==> config.mk <==
export PLATFORM = asap7
export DESIGN_NAME = eth_st_rl_timing_adapter
export DESIGN_NICKNAME = d
export VERILOG_FILES = /design/src/rtl/eth_st_ta_pkg.sv /design/src/rtl/eth_st_ta_fifo.sv /design/src/rtl/eth_st_rl_timing_adapter.sv
export SDC_FILE = /design/constraint.sdc
export NUM_CORES = 1
export LEC_CHECK = 0
export BUFFER_PORTS_ARGS = -buffer_cell BUFx2_ASAP7_75t_R
export CAP_MARGIN = 20
export CORE_MARGIN = 1
export CORE_UTILIZATION = 42
export CORNER = BC
export DETAILED_ROUTE_END_ITERATION = 7
export GPL_TIMING_DRIVEN = 0
export SETUP_SLACK_MARGIN = 15.0
export SYNTH_ARGS = -nofsm -noshare
export SYNTH_HDL_FRONTEND = slang
export SYNTH_SLANG_ARGS = --single-unit
==> constraint.sdc <==
# times in ps, capacitances in fF
create_clock -name clk -period 310 [get_ports clk]
set_clock_uncertainty 20 [all_clocks]
set_input_delay 62 -clock clk [delete_from_list [all_inputs] [get_ports clk]]
set_output_delay 62 -clock clk [all_outputs]
set_load 10 [all_outputs]
==> src/rtl/eth_st_ta_pkg.sv <==
// ---------------------------------------------------------------------------
// eth_st_ta_pkg
// Shared definitions for the Ethernet streaming ready-latency timing adapter:
//   MAX_READY_LATENCY - largest upstream ready latency the adapter absorbs
//   DEFAULT_DATA_W    - default beat payload width
//   fifo_op_e         - per-cycle buffer operation (write/read combination)
//   clog2()           - ceiling log2 used to size pointers and counters
// ---------------------------------------------------------------------------
package eth_st_ta_pkg;

  localparam int unsigned MAX_READY_LATENCY = 32'd4;
  localparam int unsigned DEFAULT_DATA_W    = 32'd72;

  // Encoding is {write, read} so the operation can be cast straight from
  // the two qualified enables.
  typedef enum logic [1:0] {
    OP_IDLE  = 2'b00,
    OP_READ  = 2'b01,
    OP_WRITE = 2'b10,
    OP_BOTH  = 2'b11
  } fifo_op_e;

  // Ceiling log2; clog2(1) = 0.
  function automatic int unsigned clog2(input int unsigned value);
    int unsigned result;
    int unsigned span;
    result = 32'd0;
    span   = 32'd1;
    while (span < value) begin
      span   = span << 1;
      result = result + 32'd1;
    end
    return result;
  endfunction

endpackage

==> src/rtl/eth_st_ta_fifo.sv <==
// ---------------------------------------------------------------------------
// eth_st_ta_fifo
// First-word-fall-through buffer: register array with wrapping read/write
// pointers and an entry counter. The head entry is always presented on
// rd_data straight from storage.
// Ports:
//   clk, reset   - rising-edge clock, synchronous active-high reset
//   wr_en        - request to store wr_data (ignored when full unless a read
//                  frees the slot in the same cycle)
//   wr_data      - payload to store
//   rd_en        - request to pop the head (ignored when empty)
//   rd_data      - head entry
//   count        - registered entry count
//   count_next   - entry count after the current edge
//   full, empty  - decoded from the registered count
// ---------------------------------------------------------------------------
module eth_st_ta_fifo
  import eth_st_ta_pkg::*;
#(
  parameter int unsigned DATA_W = DEFAULT_DATA_W,
  parameter int unsigned DEPTH  = 32'd8
) (
  input  logic                    clk,
  input  logic                    reset,
  input  logic                    wr_en,
  input  logic [DATA_W-1:0]       wr_data,
  input  logic                    rd_en,
  output logic [DATA_W-1:0]       rd_data,
  output logic [clog2(DEPTH):0]   count,
  output logic [clog2(DEPTH):0]   count_next,
  output logic                    full,
  output logic                    empty
);

  localparam int unsigned PTR_W = clog2(DEPTH);
  localparam int unsigned CNT_W = PTR_W + 32'd1;

  localparam logic [PTR_W-1:0] PTR_ZERO = {PTR_W{1'b0}};
  localparam logic [PTR_W-1:0] PTR_ONE  = PTR_W'(1'b1);
  localparam logic [CNT_W-1:0] CNT_ZERO = {CNT_W{1'b0}};
  localparam logic [CNT_W-1:0] CNT_ONE  = CNT_W'(1'b1);
  localparam logic [CNT_W-1:0] CNT_FULL = CNT_W'(DEPTH);

  logic [DATA_W-1:0] mem_r [DEPTH];
  logic [PTR_W-1:0]  wr_ptr_r;
  logic [PTR_W-1:0]  rd_ptr_r;
  logic [CNT_W-1:0]  count_r;
  logic [CNT_W-1:0]  count_nxt_s;
  logic              full_s;
  logic              empty_s;
  logic              do_wr_s;
  logic              do_rd_s;
  fifo_op_e          op_s;

  assign full_s  = (count_r == CNT_FULL);
  assign empty_s = (count_r == CNT_ZERO);
  assign do_rd_s = rd_en & ~empty_s;
  // A write at full is only legal when the head leaves in the same cycle;
  // the tail slot then equals the departing head slot.
  assign do_wr_s = wr_en & (~full_s | do_rd_s);
  assign op_s    = fifo_op_e'({do_wr_s, do_rd_s});

  // Payload storage: written at the tail, deliberately never cleared.
  always_ff @(posedge clk) begin
    if (do_wr_s) begin
      mem_r[wr_ptr_r] <= wr_data;
    end
  end

  // Next entry count from the operation taking place this cycle.
  always_comb begin
    count_nxt_s = count_r;
    case (op_s)
      OP_WRITE: count_nxt_s = count_r + CNT_ONE;
      OP_READ:  count_nxt_s = count_r - CNT_ONE;
      OP_BOTH:  count_nxt_s = count_r;
      OP_IDLE:  count_nxt_s = count_r;
      default:  count_nxt_s = count_r;
    endcase
  end

  // Pointer and count registers; pointers wrap naturally at DEPTH (power of two).
  always_ff @(posedge clk) begin
    if (reset) begin
      wr_ptr_r <= PTR_ZERO;
      rd_ptr_r <= PTR_ZERO;
      count_r  <= CNT_ZERO;
    end else begin
      if (do_wr_s) begin
        wr_ptr_r <= wr_ptr_r + PTR_ONE;
      end
      if (do_rd_s) begin
        rd_ptr_r <= rd_ptr_r + PTR_ONE;
      end
      count_r <= count_nxt_s;
    end
  end

  assign rd_data    = mem_r[rd_ptr_r];
  assign count      = count_r;
  assign count_next = count_nxt_s;
  assign full       = full_s;
  assign empty      = empty_s;

endmodule

==> src/rtl/eth_st_rl_timing_adapter.sv <==
// ---------------------------------------------------------------------------
// eth_st_rl_timing_adapter
// Converts an upstream Avalon-ST-style interface with ready latency
// IN_READY_LATENCY (0..4) into a downstream ready-latency-0 interface.
// Beats pass through a FWFT buffer; in_ready is deasserted early enough
// that every beat a compliant upstream still has in flight finds a slot.
// Ports:
//   clk, reset            - rising-edge clock, synchronous active-high reset
//   in_ready              - backpressure to upstream (registered)
//   in_valid, in_data     - upstream beat
//   out_ready             - downstream ready (latency 0)
//   out_valid, out_data   - downstream beat, head of buffer
//   occupancy             - current number of buffered beats
//   overflow              - sticky: a beat arrived while the buffer was full
// ---------------------------------------------------------------------------
module eth_st_rl_timing_adapter
  import eth_st_ta_pkg::*;
#(
  parameter int unsigned DATA_W           = DEFAULT_DATA_W,
  parameter int unsigned IN_READY_LATENCY = 32'd0,
  parameter int unsigned FIFO_DEPTH       = 32'd8
) (
  input  logic                         clk,
  input  logic                         reset,
  output logic                         in_ready,
  input  logic                         in_valid,
  input  logic [DATA_W-1:0]            in_data,
  input  logic                         out_ready,
  output logic                         out_valid,
  output logic [DATA_W-1:0]            out_data,
  output logic [clog2(FIFO_DEPTH):0]   occupancy,
  output logic                         overflow
);

  localparam int unsigned CNT_W = clog2(FIFO_DEPTH) + 32'd1;
  localparam logic [CNT_W-1:0] CNT_ZERO = {CNT_W{1'b0}};
  // Highest occupancy at which upstream may still be granted: the
  // IN_READY_LATENCY beats already in flight must all fit.
  localparam logic [CNT_W-1:0] READY_MAX_C =
    CNT_W'(FIFO_DEPTH - 32'd1 - IN_READY_LATENCY);
  localparam logic ZERO_LATENCY = (IN_READY_LATENCY == 32'd0);

  if (IN_READY_LATENCY > MAX_READY_LATENCY) begin : g_bad_latency
    $error("eth_st_rl_timing_adapter: IN_READY_LATENCY %0d exceeds %0d",
           IN_READY_LATENCY, MAX_READY_LATENCY);
  end
  if ((FIFO_DEPTH < 32'd2) || ((FIFO_DEPTH & (FIFO_DEPTH - 32'd1)) != 32'd0))
  begin : g_bad_depth_pow2
    $error("eth_st_rl_timing_adapter: FIFO_DEPTH %0d is not a power of two >= 2",
           FIFO_DEPTH);
  end
  if (FIFO_DEPTH < IN_READY_LATENCY + 32'd2) begin : g_bad_depth_small
    $error("eth_st_rl_timing_adapter: FIFO_DEPTH %0d too small for latency %0d",
           FIFO_DEPTH, IN_READY_LATENCY);
  end

  logic              in_ready_r;
  logic              out_valid_r;
  logic              overflow_r;
  logic              wr_en_s;
  logic              rd_en_s;
  logic              drop_s;
  logic              full_s;
  logic              empty_s;
  logic [CNT_W-1:0]  count_s;
  logic [CNT_W-1:0]  count_nxt_s;
  logic [DATA_W-1:0] rd_data_s;

  assign rd_en_s = ~empty_s & out_ready;

  // Write acceptance: with zero latency the handshake is in_valid & in_ready;
  // otherwise in_valid alone is binding and only a full buffer refuses it.
  always_comb begin
    wr_en_s = 1'b0;
    drop_s  = 1'b0;
    if (ZERO_LATENCY) begin
      wr_en_s = in_valid & in_ready_r;
      drop_s  = 1'b0;
    end else begin
      wr_en_s = in_valid & (~full_s | rd_en_s);
      drop_s  = in_valid & full_s & ~rd_en_s;
    end
  end

  eth_st_ta_fifo #(
    .DATA_W (DATA_W),
    .DEPTH  (FIFO_DEPTH)
  ) u_fifo (
    .clk        (clk),
    .reset      (reset),
    .wr_en      (wr_en_s),
    .wr_data    (in_data),
    .rd_en      (rd_en_s),
    .rd_data    (rd_data_s),
    .count      (count_s),
    .count_next (count_nxt_s),
    .full       (full_s),
    .empty      (empty_s)
  );

  // Registered handshake outputs; each equals a decode of the count that the
  // buffer holds in the same cycle, and both are held low for the cycle
  // following a reset edge.
  always_ff @(posedge clk) begin
    if (reset) begin
      in_ready_r  <= 1'b0;
      out_valid_r <= 1'b0;
    end else begin
      in_ready_r  <= (count_nxt_s <= READY_MAX_C);
      out_valid_r <= (count_nxt_s != CNT_ZERO);
    end
  end

  // Sticky overflow flag, cleared only by reset.
  always_ff @(posedge clk) begin
    if (reset) begin
      overflow_r <= 1'b0;
    end else if (drop_s) begin
      overflow_r <= 1'b1;
    end else begin
      overflow_r <= overflow_r;
    end
  end

  assign in_ready  = in_ready_r;
  assign out_valid = out_valid_r;
  assign out_data  = rd_data_s;
  assign occupancy = count_s;
  assign overflow  = overflow_r;

endmodule

# Yosys cells after proc, flatten, opt, wreduce, memory -nomap -nowiden

Memory sizes are Yosys's and may differ from the RTL's. A register that Yosys moved wholly into a read port is not among the register bits.
Cells that the tools add are included.

Flip-flop bits (word level): 12
Memories kept: 1
Word-level logic and storage cells: 31
Bits of input ports: 76
Memory bits (writable): 576

$lt $le $gt $ge: 1
Reduce and logical (&&, ||, !) cells: 4
$add $sub $neg: 4
Equality and inequality tests: 4
Muxes and demuxes: 5
Bitwise logic cells: 7

Memories:

| memory       | words | bits a word | read ports | clocked after memory_dff | wr ports | RTL line             | RTL |
|---|---|---|---|---|---|---|---|
| u_fifo.mem_r | 8     | 72          | 1          | 1                        | 1        | eth_st_ta_fifo.sv:44 | `logic [DATA_W-1:0] mem_r [DEPTH];` |

Operator list:

| kind                                                           | count |
|---|---|
| case mux 4 bit (3 select lines)                                | 1 |
| adder 3 x 1 -> 3 bit, second input constant                    | 2 |
| 2-to-1 mux 3 bit                                               | 2 |
| adder 4 x 1 -> 4 bit, second input constant                    | 1 |
| bitwise AND 1 bit                                              | 4 |
| == test 2 bit, second input constant                           | 2 |
| == test 4 bit, second input constant                           | 1 |
| less-or-equal comparator 4 x 3 -> 1 bit, second input constant | 1 |
| zero test 4 bit                                                | 1 |
| nonzero test 4 bit                                             | 1 |
| subtractor 4 x 1 -> 4 bit, second input constant               | 1 |
| == test 2 x 1 -> 1 bit, second input constant                  | 1 |
| zero test 2 bit                                                | 1 |
| 2-to-1 mux 1 bit                                               | 2 |
| NOT 1 bit                                                      | 2 |
| OR reduction 2 bit                                             | 1 |
| bitwise OR 1 bit                                               | 1 |

# Depth between registers and ports, before layout

Gate-level depths: netlist of run 1.

Depth in word-level cells: 10
Mapped depth: 10
Depth with buffers taken out: 9

# Modules after synthesis

A second synthesis of run 1 with hierarchy kept.

Cell total of the unflattened synthesis: 3,094
Area, all modules: 392.989 um^2

By module, submodules not included:

| module                   | cells an instance | instances | area each (um^2) |
|---|---|---|---|
| eth_st_ta_fifo           | 3,081             | 1         | 391.604 |
| eth_st_rl_timing_adapter | 13                | 1         | 1.385 |

# Worst setup path after synthesis of run 1

OpenSTA, ideal clock, no wires.

Path type: register to register
From: reg in_ready_r, in the netlist in_ready
To: reg in_ready_r, in the netlist in_ready
Library setup time: 15.0 ps
Path buffers: 0
Cell stages (with the launch flop): 10
Period minus slack after synthesis: 289.0 ps
Data arrival time: 254.0 ps
Path slack: 21.0 ps
Path through: DFFHQNx1 > INVx1 > AND2x2 > NAND2x1 > FAx1 > INVx1 > AND4x1 > AO32x1 > XNOR2x2 > AND2x2

Longest elaborated chain between the ends: 6

Ends and longest elaborated chain:

| element                                                 | RTL line                        | RTL |
|---|---|---|
| from (decl)                                             | eth_st_rl_timing_adapter.sv:57  | `logic in_ready_r;` |
| from (signal assigned)                                  | eth_st_rl_timing_adapter.sv:109 | `in_ready_r <= (count_nxt_s <= READY_MAX_C);` |
| bitwise AND 1 bit (*)                                   | eth_st_rl_timing_adapter.sv:77  | `wr_en_s = in_valid & in_ready_r;` |
| bitwise AND 1 bit (*)                                   | eth_st_ta_fifo.sv:60            | `assign do_wr_s = wr_en & (~full_s \| do_rd_s);` |
| == test 2 bit / zero test 2 bit (equally long branches) | eth_st_ta_fifo.sv:73            | `case (op_s)` |
| OR reduction 2 bit (no source line)                     | n/a                             |  |
| case mux 4 bit (3 select lines) (*)                     | eth_st_ta_fifo.sv:73            |  |
| less-or-equal comparator 4 x 3 -> 1 bit (*)             | eth_st_rl_timing_adapter.sv:109 |  |

Every way passes the cells marked *; elsewhere a longest branch is shown, timed or not.
A chain may end at the register's enable or synchronous reset.

==> metrics.csv, run 1 <==
metric,value,unit
fin_util,0.483,
cp_max_fo,10,
setup_violations,72,
ys_seq_elements,591,
track_usage,0.110,
p_total,13.5,mW
io_pins,155,
via_per_inst,7.71,
critPathMaxStageDelay,39,ps
drtIter0Drc,741,
drive_gt1_frac,0.364,
wl_m2,4210,µm
synth_top_area_share,0.436,
crit_arrival,272,ps
irDropWorstVdd,0.00949,V
clockRootBuffer,BUFx8,
worstSetupPathType,reg -> out,
fillers,4758,
gp_congestion,0.574,
layout_commonest_cell,DFFHQNx1,
die_area,1070,µm²
path_clk_slew,16,ps
maxSlewViolCount,0,
wl,10200,µm
yosysTopAreaCell,DFFHQNx1,
worst_pin_slew,117,ps
slowest_stage,DFFHQNx1,
area_delta_synth_final,14.1,%
clock.fmax,2820,MHz
final_cell_mix,"DFFHQNx1, NAND2x1, AO21x1",
violations,setup timing,
wl_per_cell,2.74,µm
synth_warnings,1,
hold_path.class,in -> reg,
start_util,0.423,
grt_start_max_net_pins,25,
cp-start-kind,flop,
powerDensity,30000,nW/µm²
path_cells,"BUFx6f, BUFx12f, BUFx12f, NAND2x1, OA211x2, OR3x1, OA21x2, BUFx6f",
rows,113,
drc,0,
tns,-2724,ps
yosysUniqueCellTypes,32,
period_needed,354,ps
dp_hpwl,7050,µm
first_pass_iters,4,
placed_area,415,µm²
synth_area_leaders,"DFFHQNx1, NAND2x1, AO21x1",
nets,3472,
p_leak,318,nW
relSlewSlack,0.635,
dieHeight,32.7,µm
ant_nets,0,
setup_ws,-44.4,ps
post-place-cells,3527,
grt-ovfl-total,0,
crit_family,buffers and inverters,
syn_inst,3091,
wl_m4,801,µm
insertedDiodeCount,0,
grt_pass1_vias,26200,
cts_tree,done,
cts.sinks,591,
post-route-period-util,1.14,
num_vias,28600,
cts.htree.levels,2,
rsz0062_at_grt,yes,
ys_seq_area_frac,0.436,
fin_cells,3702,
syn_area,395,µm²
grt_first_pass_wirelength,14800,µm
cp_data_required_time,228,ps
route.m3.wl,4930,µm
cp-end-kind,output port,
drv_cap,0,
worst-path-buf-inv,4,
synth_fp_nets,3168,
avgSynthCellArea,0.128,µm²
port_buffers,153,
die_w,32.7,µm
outcome,"complete, but fails checks",
stdcell_area,451,µm²
numCtsBuffers,34,
clkLatencyLatePin,72,ps
clockBufferDepth,3,
finalHoldViolations,0,
core_area,934,µm²
-- worst reg2reg max path, delay by kind of cell (launching register included) --
kind / cells / stage delay (ps)
AO/OA/AOI/OAI: 2 / 46
buffers and inverters: 3 / 104
flip-flops: 1 / 53
AND/OR/NAND/NOR: 2 / 58
-- cells by family after synthesis --
| group | count (synthesis) | synth area share |
|---|---|---|
| adder cells (fa/ha/maj) | 1 | 0.000517 |
| flip-flops | 591 | 0.436 |
| buffers and inverters | 491 | 0.0782 |
| other | 1 | 0.000111 |
| AO/OA/AOI/OAI | 1022 | 0.262 |
| XOR/XNOR | 4 | 0.00162 |
| AND/OR/NAND/NOR | 981 | 0.221 |
-- through the flow --
| step | setup WS [ps] | hold slack, ps |
|---|---|---|
| floorplan | 21.0 | 23.6 |
| global placement | -35.7 | 24.5 |
| detailed placement | -37.7 | 24.6 |
| CTS | -45.4 | 0.00318 |
| global route | -53.8 | 0.259 |
| finish | -44.4 | 4.50 |
-- worst paths after layout --
| check | startpoint | depth (start not counted) | slack, ps | to |
|---|---|---|---|---|
| worst max-delay path | flop | 8 | -44 | out_data[35] |
| worst min-delay path | in_data[19] | 3 | 4 | u_fifo.mem_r[5][19]$_DFFE_PP_ |
| worst max register to register | u_fifo.count[2]$_SDFF_PP0_ | 7 | 22 | u_fifo.mem_r[5][16]$_DFFE_PP_ |
| worst min register to register | u_fifo.mem_r[7][7]$_DFFE_PP_ | 2 | 25 | u_fifo.mem_r[7][7]$_DFFE_PP_ |
-- layout make-up --
type	count	area [µm²]	area share
sequential	591	172	0.382
tie	1	0.0437	0.0000970
timing repair buffer	267	25.5	0.0566
clock inverter	6	0.933	0.00207
multi-input combinational	2008	192	0.426
buffer	258	27.6	0.0612
clock buffer	54	13.8	0.0306
tap	283	8.25	0.0183
timing repair inverter	1	0.0875	0.000194
inverter	233	10.4	0.0230
-- cell usage after synthesis (all sizes together) --
cell / number
XOR2: 1
XNOR2: 3
AOI211: 4
INV: 233
AOI221: 1
NAND2: 440
AO211: 2
NAND3: 2
AO32: 1
OA21: 288
OR2: 75
TIELO: 1
AND4: 76
OA211: 217
AND2: 9
AND3: 7
OR5: 2
BUF: 258
OAI21: 73
DFFHQN: 591
OR3: 74
AO21: 436
FA: 1
OR4: 4
AND5: 1
NOR2: 291
-- power by group --
group | internal, mW | switching, mW
Combinational | 3.32 | 3.24
Clock | 1.25 | 1.07
Sequential | 4.08 | 0.537
Total | 8.65 | 4.85
-- metal layers --
layer | vias to the layer above | GRT usage | part of all wire
M1 | 10900 | - | -
M2 | 15900 | 0.269 | 0.41
M3 | 1531 | 0.228 | 0.49
M4 | 185 | 0.0184 | 0.079
M5 | 2 | 0.0173 | 0.021
M6 | 2 | 0 | 0
M7 | - | 0 | 0.000099
-- timing repair --
action / 4_1_cts / 5_1_grt
hold endpoints to repair: 547 / 1
gates resized for setup: 355 / 87
hold buffers: 93 / 1
setup buffers: 3 / 5
pin swaps: 27 / 16
endpoints found under the setup margin: 72 / 77
gates cloned: 6 / 7
-- sequential cells by signal (all words and copies together), names as in the netlist, named ones only --
signal / cells
u_fifo.mem_r: 576
u_fifo.count: 4
u_fifo.rd_ptr_r: 3
u_fifo.wr_ptr_r: 3
in_ready: 1
out_valid: 1
Power figures use the tool's default switching activity.
==> run 2: changes to the inputs <==
- CORE_ASPECT_RATIO: not set -> 0.9
- SETUP_SLACK_MARGIN: 15.0 -> not set
==> run 2 against run 1 <==
Sequential share of layout area is 0.44 points lower. Highest routed layer is now M5. Worst hold slack worse by 1.5 ps. Clock-buffer cell count decreased by 9. The flow still finishes with violations (setup timing). Via count grew 2.6%. Die area barely moved. First-iteration DRC count fell by 18%.
==> metrics.csv, run 2 (synthesized netlist as in run 1, its figures left out) <==
metric,value,unit,change
post-route-period-util,1.20,,+0.0532
hold_start,in_data[65],,
drive_gt1_frac,0.385,,+0.0209
violations,setup timing,,
path_cells,"BUFx6f, INVx5, BUFx12f, BUFx4f, OAI21x1, AO21x1, OA21x2, BUFx4f",,
power_frac_comb,0.481,,-0.005
cp-start-kind,flop,,
first_pass_iters,5,,+1
grt_pass1_vias,26400,,+0.94%
cp_data_required_time,228,ps,about the same
whs,3.00,ps,-1.50 ps
stdcell_area,456,µm²,+1.2%
dp_hpwl,7150,µm,+1.4%
cp-end-kind,output port,,
worst_pin_slew,127,ps,+10.1 ps
irDropWorstVdd,0.00919,V,-3.1%
clkLatencyLatePin,87,ps,+15 ps
reg2reg_to,u_fifo.mem_r[4][20]$_DFFE_PP_,,
dieHeight,31.1,µm,-4.8%
power.switching,4.86,mW,+0.27%
cp_common_cell,BUFx4f,,
fin_util,0.489,,+0.00624
cts.sinks,591,,unchanged
cts.htree.levels,1,,-1
die_w,34.3,µm,+5.1%
placed_area,414,µm²,-0.11%
setup_ws,-60.9,ps,-16.5 ps
p_int,8.56,mW,-1.1%
cts_tree,done,,
top_register,u_fifo.mem_r,,
final_cell_mix,"DFFHQNx1, NAND2x1, BUFx2",,
period_needed,371,ps,+16.5 ps
rows,107,,-5.3%
setup_violations,72,,unchanged
numCtsBuffers,31,,-8.8%
crit_family,buffers and inverters,,
drv_cap,0,,unchanged
ant_nets,0,,unchanged
largest_register_ff_count,576,,unchanged
cp_max_fo,12,,+2
r2r-start,u_fifo.count[2]$_SDFF_PP0_,,
relSlewSlack,0.603,,-0.0315
worstRegToRegCells,7,,unchanged
grt_first_pass_wirelength,15600,µm,+4.9%
tns,-3964,ps,-1240 ps
io_pins,155,,unchanged
power_frac_clock,0.176,,+0.004
outcome,"complete, but fails checks",,
post-place-cells,3512,,-0.43%
rsz0062_at_grt,yes,,
track_usage,0.116,,+0.00600
clockBufferDepth,3,,unchanged
drtIter0Drc,605,,-18%
port_buffers,153,,unchanged
drc,0,,unchanged
post-place-ws,-40.6,ps,-2.88 ps
clock.fmax,2700,MHz,-4.5%
num_vias,29300,,+2.6%
wl_per_cell,2.80,µm,+2.1%
fin_cells,3803,,+2.7%
fillers,4596,,-3.4%
endpoint,out_data[14],,
nets,3588,,+3.3%
path_clk_slew,19,ps,+2 ps
maxSlewViolCount,0,,unchanged
insertedDiodeCount,0,,unchanged
critPathMaxStageDelay,40,ps,about the same
gp_congestion,0.585,,+1.9%
grt_start_max_net_pins,26,,+4.0%
crit_arrival,289,ps,+17 ps
worstSetupPathType,reg -> out,,
worst-path-buf-inv,5,,+1
clockRootBuffer,BUFx8,,
grt-ovfl-total,0,,unchanged
layout_commonest_cell,DFFHQNx1,,
slowest_stage,DFFHQNx1,,
switching_share,0.362,,+0.00321
start_util,0.424,,+0.000562
wl,10700,µm,+4.9%
die_area,1070,µm²,about the same
finalHoldViolations,0,,unchanged
seqPwrFrac,0.343,,about the same
p_total,13.4,mW,-0.62%
core_area,933,µm²,-0.13%
area_delta_synth_final,15.4,%,
hold_path.class,in -> reg,,
powerDensity,29400,nW/µm²,-1.8%
p_leak,318,nW,about the same
via_per_inst,7.71,,about the same
regToRegSetupSlack,8,ps,-14 ps
critical_path_depth,8,,unchanged
[run 2: power groups by stage]
stage / sequential (mW) / clock, mW / combinational (mW)
2_1_floorplan: 4.67 / 0 / 4.85
3_3_place_gp: 4.70 / 0 / 5.77
3_5_place_dp: 4.71 / 0 / 5.80
4_1_cts: 4.61 / 2.36 / 6.40
5_1_grt: 4.64 / 2.45 / 6.66
6_report: 4.61 / 2.36 / 6.45
[run 2: how the worst min path moves through the flow]
stage | cells after the start | slack (ps) | to
after global placement | 2 | 24 | u_fifo.mem_r[7][67]$_DFFE_PP_
after floorplan | 2 | 24 | u_fifo.mem_r[7][0]$_DFFE_PP_
after CTS | 4 | 0.004 | u_fifo.mem_r[7][10]$_DFFE_PP_
after global routing | 4 | 0.4 | u_fifo.mem_r[5][64]$_DFFE_PP_
final | 4 | 3 | u_fifo.mem_r[5][65]$_DFFE_PP_
after detailed placement | 2 | 25 | u_fifo.mem_r[7][64]$_DFFE_PP_
[run 2: per-layer routing]
layer  routed length (µm)  vias up  part of all wire  track usage
M3                   5040     1701              0.47        0.234
M4                   1020      162             0.096       0.0216
M7                      0        -                 0            0
M2                   4390    16300              0.41        0.292
M5                    193        0             0.018       0.0140
M6                      0        0                 0            0
M1                      -    11100                 -            -
[run 2: tightest hold or removal path, delay by kind of cell]
| family | cells | cell delay (ps) |
|---|---|---|
| compound gates | 1 | 18 |
| buf+inv | 3 | 40 |
[run 2: layout make-up]
| type | instances | area [µm²] | share of cell area |
|---|---|---|---|
| multi-input cells | 2008 | 192 | 0.421 |
| plain buffers | 257 | 25.6 | 0.0562 |
| tie cells | 1 | 0.0437 | 0.0000959 |
| flip-flops and latches | 591 | 172 | 0.378 |
| inverters | 233 | 10.3 | 0.0227 |
| well taps | 268 | 7.81 | 0.0171 |
| repair buffers | 388 | 33.2 | 0.0727 |
| clock inverters | 12 | 1.24 | 0.00272 |
| clock buffers | 45 | 13.5 | 0.0297 |
[run 2: what timing repair did]
item / in CTS / in global routing
cloned: 8 / 2
pin swaps: 12 / 1
setup buffers: 3 / 0
hold buffers: 208 / 14
setup endpoints to repair: 72 / 72
endpoints found under the hold margin: 576 / 43
resized for setup: 349 / 28
==> run 3: changes to the inputs <==
- ABC_AREA: not set -> 1
==> run 3 against run 2 <==
The run still ends with setup timing unresolved. First-iteration DRC count fell by 42%. Power fell by 10%. Synthesized cell count fell by 7.5%. Area after synthesis fell by 4.4%. Register-to-register slack improved by 16 ps. Critical path type unchanged. Critical endpoint is now out_data[40]. Largest cell class unchanged.
==> metrics.csv, run 3 <==
metric,value,unit,change
outcome,"complete, but fails checks",,
violations,setup timing,,
wl_m2,4090,µm,-7.0%
dieHeight,30.5,µm,-2.1%
clockBufferDepth,3,,unchanged
r2r-start,u_fifo.count[3]$_SDFF_PP0_,,
cp_max_fo,10,,-2
port_buffers,153,,unchanged
yosysTopAreaCell,DFFHQNx1,,
ys_seq_area_frac,0.456,,+0.0200
syn_area,378,µm²,-4.4%
syn_inst,2858,,-7.5%
grt_start_max_net_pins,25,,-3.8%
rows,105,,-1.9%
worst-path-buf-inv,5,,unchanged
drc,0,,unchanged
wl_per_cell,2.72,µm,-3.0%
clkLatencyLatePin,80,ps,-7 ps
whs,7.10,ps,+4.10 ps
crit_family,buffers and inverters,,
wl_m4,742,µm,-27%
grt-ovfl-total,0,,unchanged
slowest_stage,DFFHQNx1,,
ys_top_cells_by_count,"AO21x1, NAND2x1, DFFHQNx1",,
path_clk_slew,19,ps,about the same
gp_congestion,0.578,,-1.2%
yosysUniqueCellTypes,25,,-22%
clockRootBuffer,BUFx8,,
largest_register_ff_count,576,,unchanged
powerDensity,27800,nW/µm²,-5.4%
die_w,33.6,µm,-2.1%
period_needed,358,ps,-12.8 ps
cp-end-kind,output port,,
crit_arrival,276,ps,-13 ps
cts.sinks,591,,unchanged
dp_hpwl,6610,µm,-7.5%
cts_tree,done,,
synth_fp_nets,2935,,-7.4%
wl,9530,µm,-11%
stdcell_area,433,µm²,-5.1%
rsz0062_at_grt,yes,,
die_area,1020,µm²,-4.1%
top_register,u_fifo.mem_r,,
insertedDiodeCount,0,,unchanged
synth_warnings,1,,unchanged
track_usage,0.109,,-0.00649
worst_pin_slew,62.9,ps,-64.0 ps
final_cell_mix,"AO21x1, NAND2x1, DFFHQNx1",,
drtIter0Drc,351,,-42%
first_pass_iters,4,,-1
area_delta_synth_final,14.6,%,
p_leak,313,nW,-1.7%
synth-async-reset-ratio,0,,unchanged
min_to,u_fifo.mem_r[6][9]$_DFFE_PP_,,
finalHoldViolations,0,,unchanged
via_per_inst,7.74,,+0.42%
maxSlewViolCount,0,,unchanged
reg2reg_to,u_fifo.mem_r[3][24]$_DFFE_PP_,,
worstRegToRegCells,8,,+1
clock.fmax,2790,MHz,+3.6%
cts.htree.levels,1,,unchanged
fin_util,0.484,,-0.00476
cp_common_cell,AO21x1,,
cp-start-kind,flop,,
worstSetupPathType,reg -> out,,
regToRegSetupSlack,24,ps,+16 ps
core_area,894,µm²,-4.2%
drv_cap,0,,unchanged
start_util,0.423,,-0.000976
cp_data_required_time,228,ps,about the same
layout_commonest_cell,AO21x1,,
ys.flop_type,DFFHQNx1,,
irDropWorstVdd,0.0111,V,+21%
setup_violations,72,,unchanged
numCtsBuffers,30,,-3.2%
critPathMaxStageDelay,43,ps,+3 ps
relSlewSlack,0.803,,+0.200
num_vias,27100,,-7.4%
setup_ws,-48.1,ps,+12.8 ps
post-route-period-util,1.16,,-0.0414
synth_area_leaders,"DFFHQNx1, AO21x1, OA21x2",,
ant_nets,0,,unchanged
hold_path.class,in -> reg,,
ys_seq_elements,591,,unchanged
nets,3300,,-8.0%
grt_first_pass_wirelength,14100,µm,-9.1%
post-synth-top-count-cell,AO21x1,,
placed_area,397,µm²,-4.2%
route.m3.wl,4500,µm,-11%
synth_top_area_share,0.456,,+0.0200
drive_gt1_frac,0.376,,-0.00874
path_cells,"BUFx6f, INVx8, BUFx12f, BUFx4f, AO21x1, AO21x1, AO21x1, NAND2x1, BUFx6f",,
hold_start,in_data[9],,
min_path_cells,4,,unchanged
avgSynthCellArea,0.132,µm²,+3.4%
io_pins,155,,unchanged
fillers,4512,,-1.8%
grt_pass1_vias,25000,,-5.3%
run 3: changes by cell type in the layout (fill, tap and decap cells not counted), sizes merged, moves of 76 or more:
cell	delta
INV	-213
OA211	-217
NAND2	+228
AND4	-76
AO21	+286
OA21	+291
NOR2	-281
BUF	-77
run 3: tightest hold or removal path, stage by stage:
cell,delay [ps]
BUFx2,11
BUFx2,12
BUFx2,18
OA21x2,18
run 3: cell type report:
cell class | instances | area (µm²) | area share
Timing Repair Buffer | 332 | 29.8 | 0.0689
Clock inverter | 4 | 0.292 | 0.000674
Timing Repair inverter | 1 | 0.0875 | 0.000202
Inverter | 26 | 1.49 | 0.00344
Tap cell | 263 | 7.67 | 0.0177
Clock buffer | 50 | 12.6 | 0.0291
Multi-Input combinational cell | 2009 | 186 | 0.429
Buffer | 231 | 22.8 | 0.0526
Sequential cell | 591 | 172 | 0.398
Tie cell | 1 | 0.0437 | 0.000101
run 3: routing by layer:
layer	GRT usage	vias to the layer above	share of wire
M7	0	-	0
M6	0	0	0
M5	0.0153	0	0.021
M4	0.0167	146	0.078
M3	0.219	1356	0.47
M2	0.281	15300	0.43
M1	-	10400	-
run 3: worst max path at each step:
stage                     depth (start not counted)  slack (ps)            to  start
after CTS                                         8         -58   out_data[3]   flop
final                                             9         -48  out_data[40]   flop
after global placement                            9         -58  out_data[60]   flop
after detailed placement                          9         -60  out_data[19]   flop
after global routing                              9         -60  out_data[60]   flop
after floorplan                                   8          22  out_data[67]   flop
run 3: where the power goes:
group | total (mW) | leakage (nW) | internal (mW) | switching (mW)
Combinational | 5.55 | 224 | 2.66 | 2.89
Clock | 2.14 | 12.5 | 1.14 | 1.00
Sequential | 4.36 | 76.8 | 3.96 | 0.406
run 3: per-stage QoR:
stage | setup TNS [ps] | instances | power, mW | setup slack (ps)
4_1_cts | -3981 | 3505 | 11.9 | -58.0
3_5_place_dp | -3893 | 3274 | 9.31 | -59.6
5_1_grt | -3988 | 3508 | 12.4 | -60.4
6_report | -3151 | 3508 | 12.1 | -48.1
3_3_place_gp | -3777 | 3274 | 9.27 | -57.7
2_1_floorplan | 0 | 2858 | 8.46 | 22.3
run 3: what timing repair did:
item	in CTS	in global routing
gates resized for setup	299	95
gates cloned	3	3
hold buffers	169	0
endpoints found under the hold margin	585	0
endpoints found under the setup margin	72	72
pin swaps	5	21
setup buffers	5	0
run 3: cells by family after synthesis:
group,synth area share
xor gates and xnor gates,0.000425
other,0.000116
AOI/OAI and AO/OA,0.327
DFF,0.456
buffers and inverters,0.0521
and+or+nand+nor,0.163
adders and majority gates,0.000540
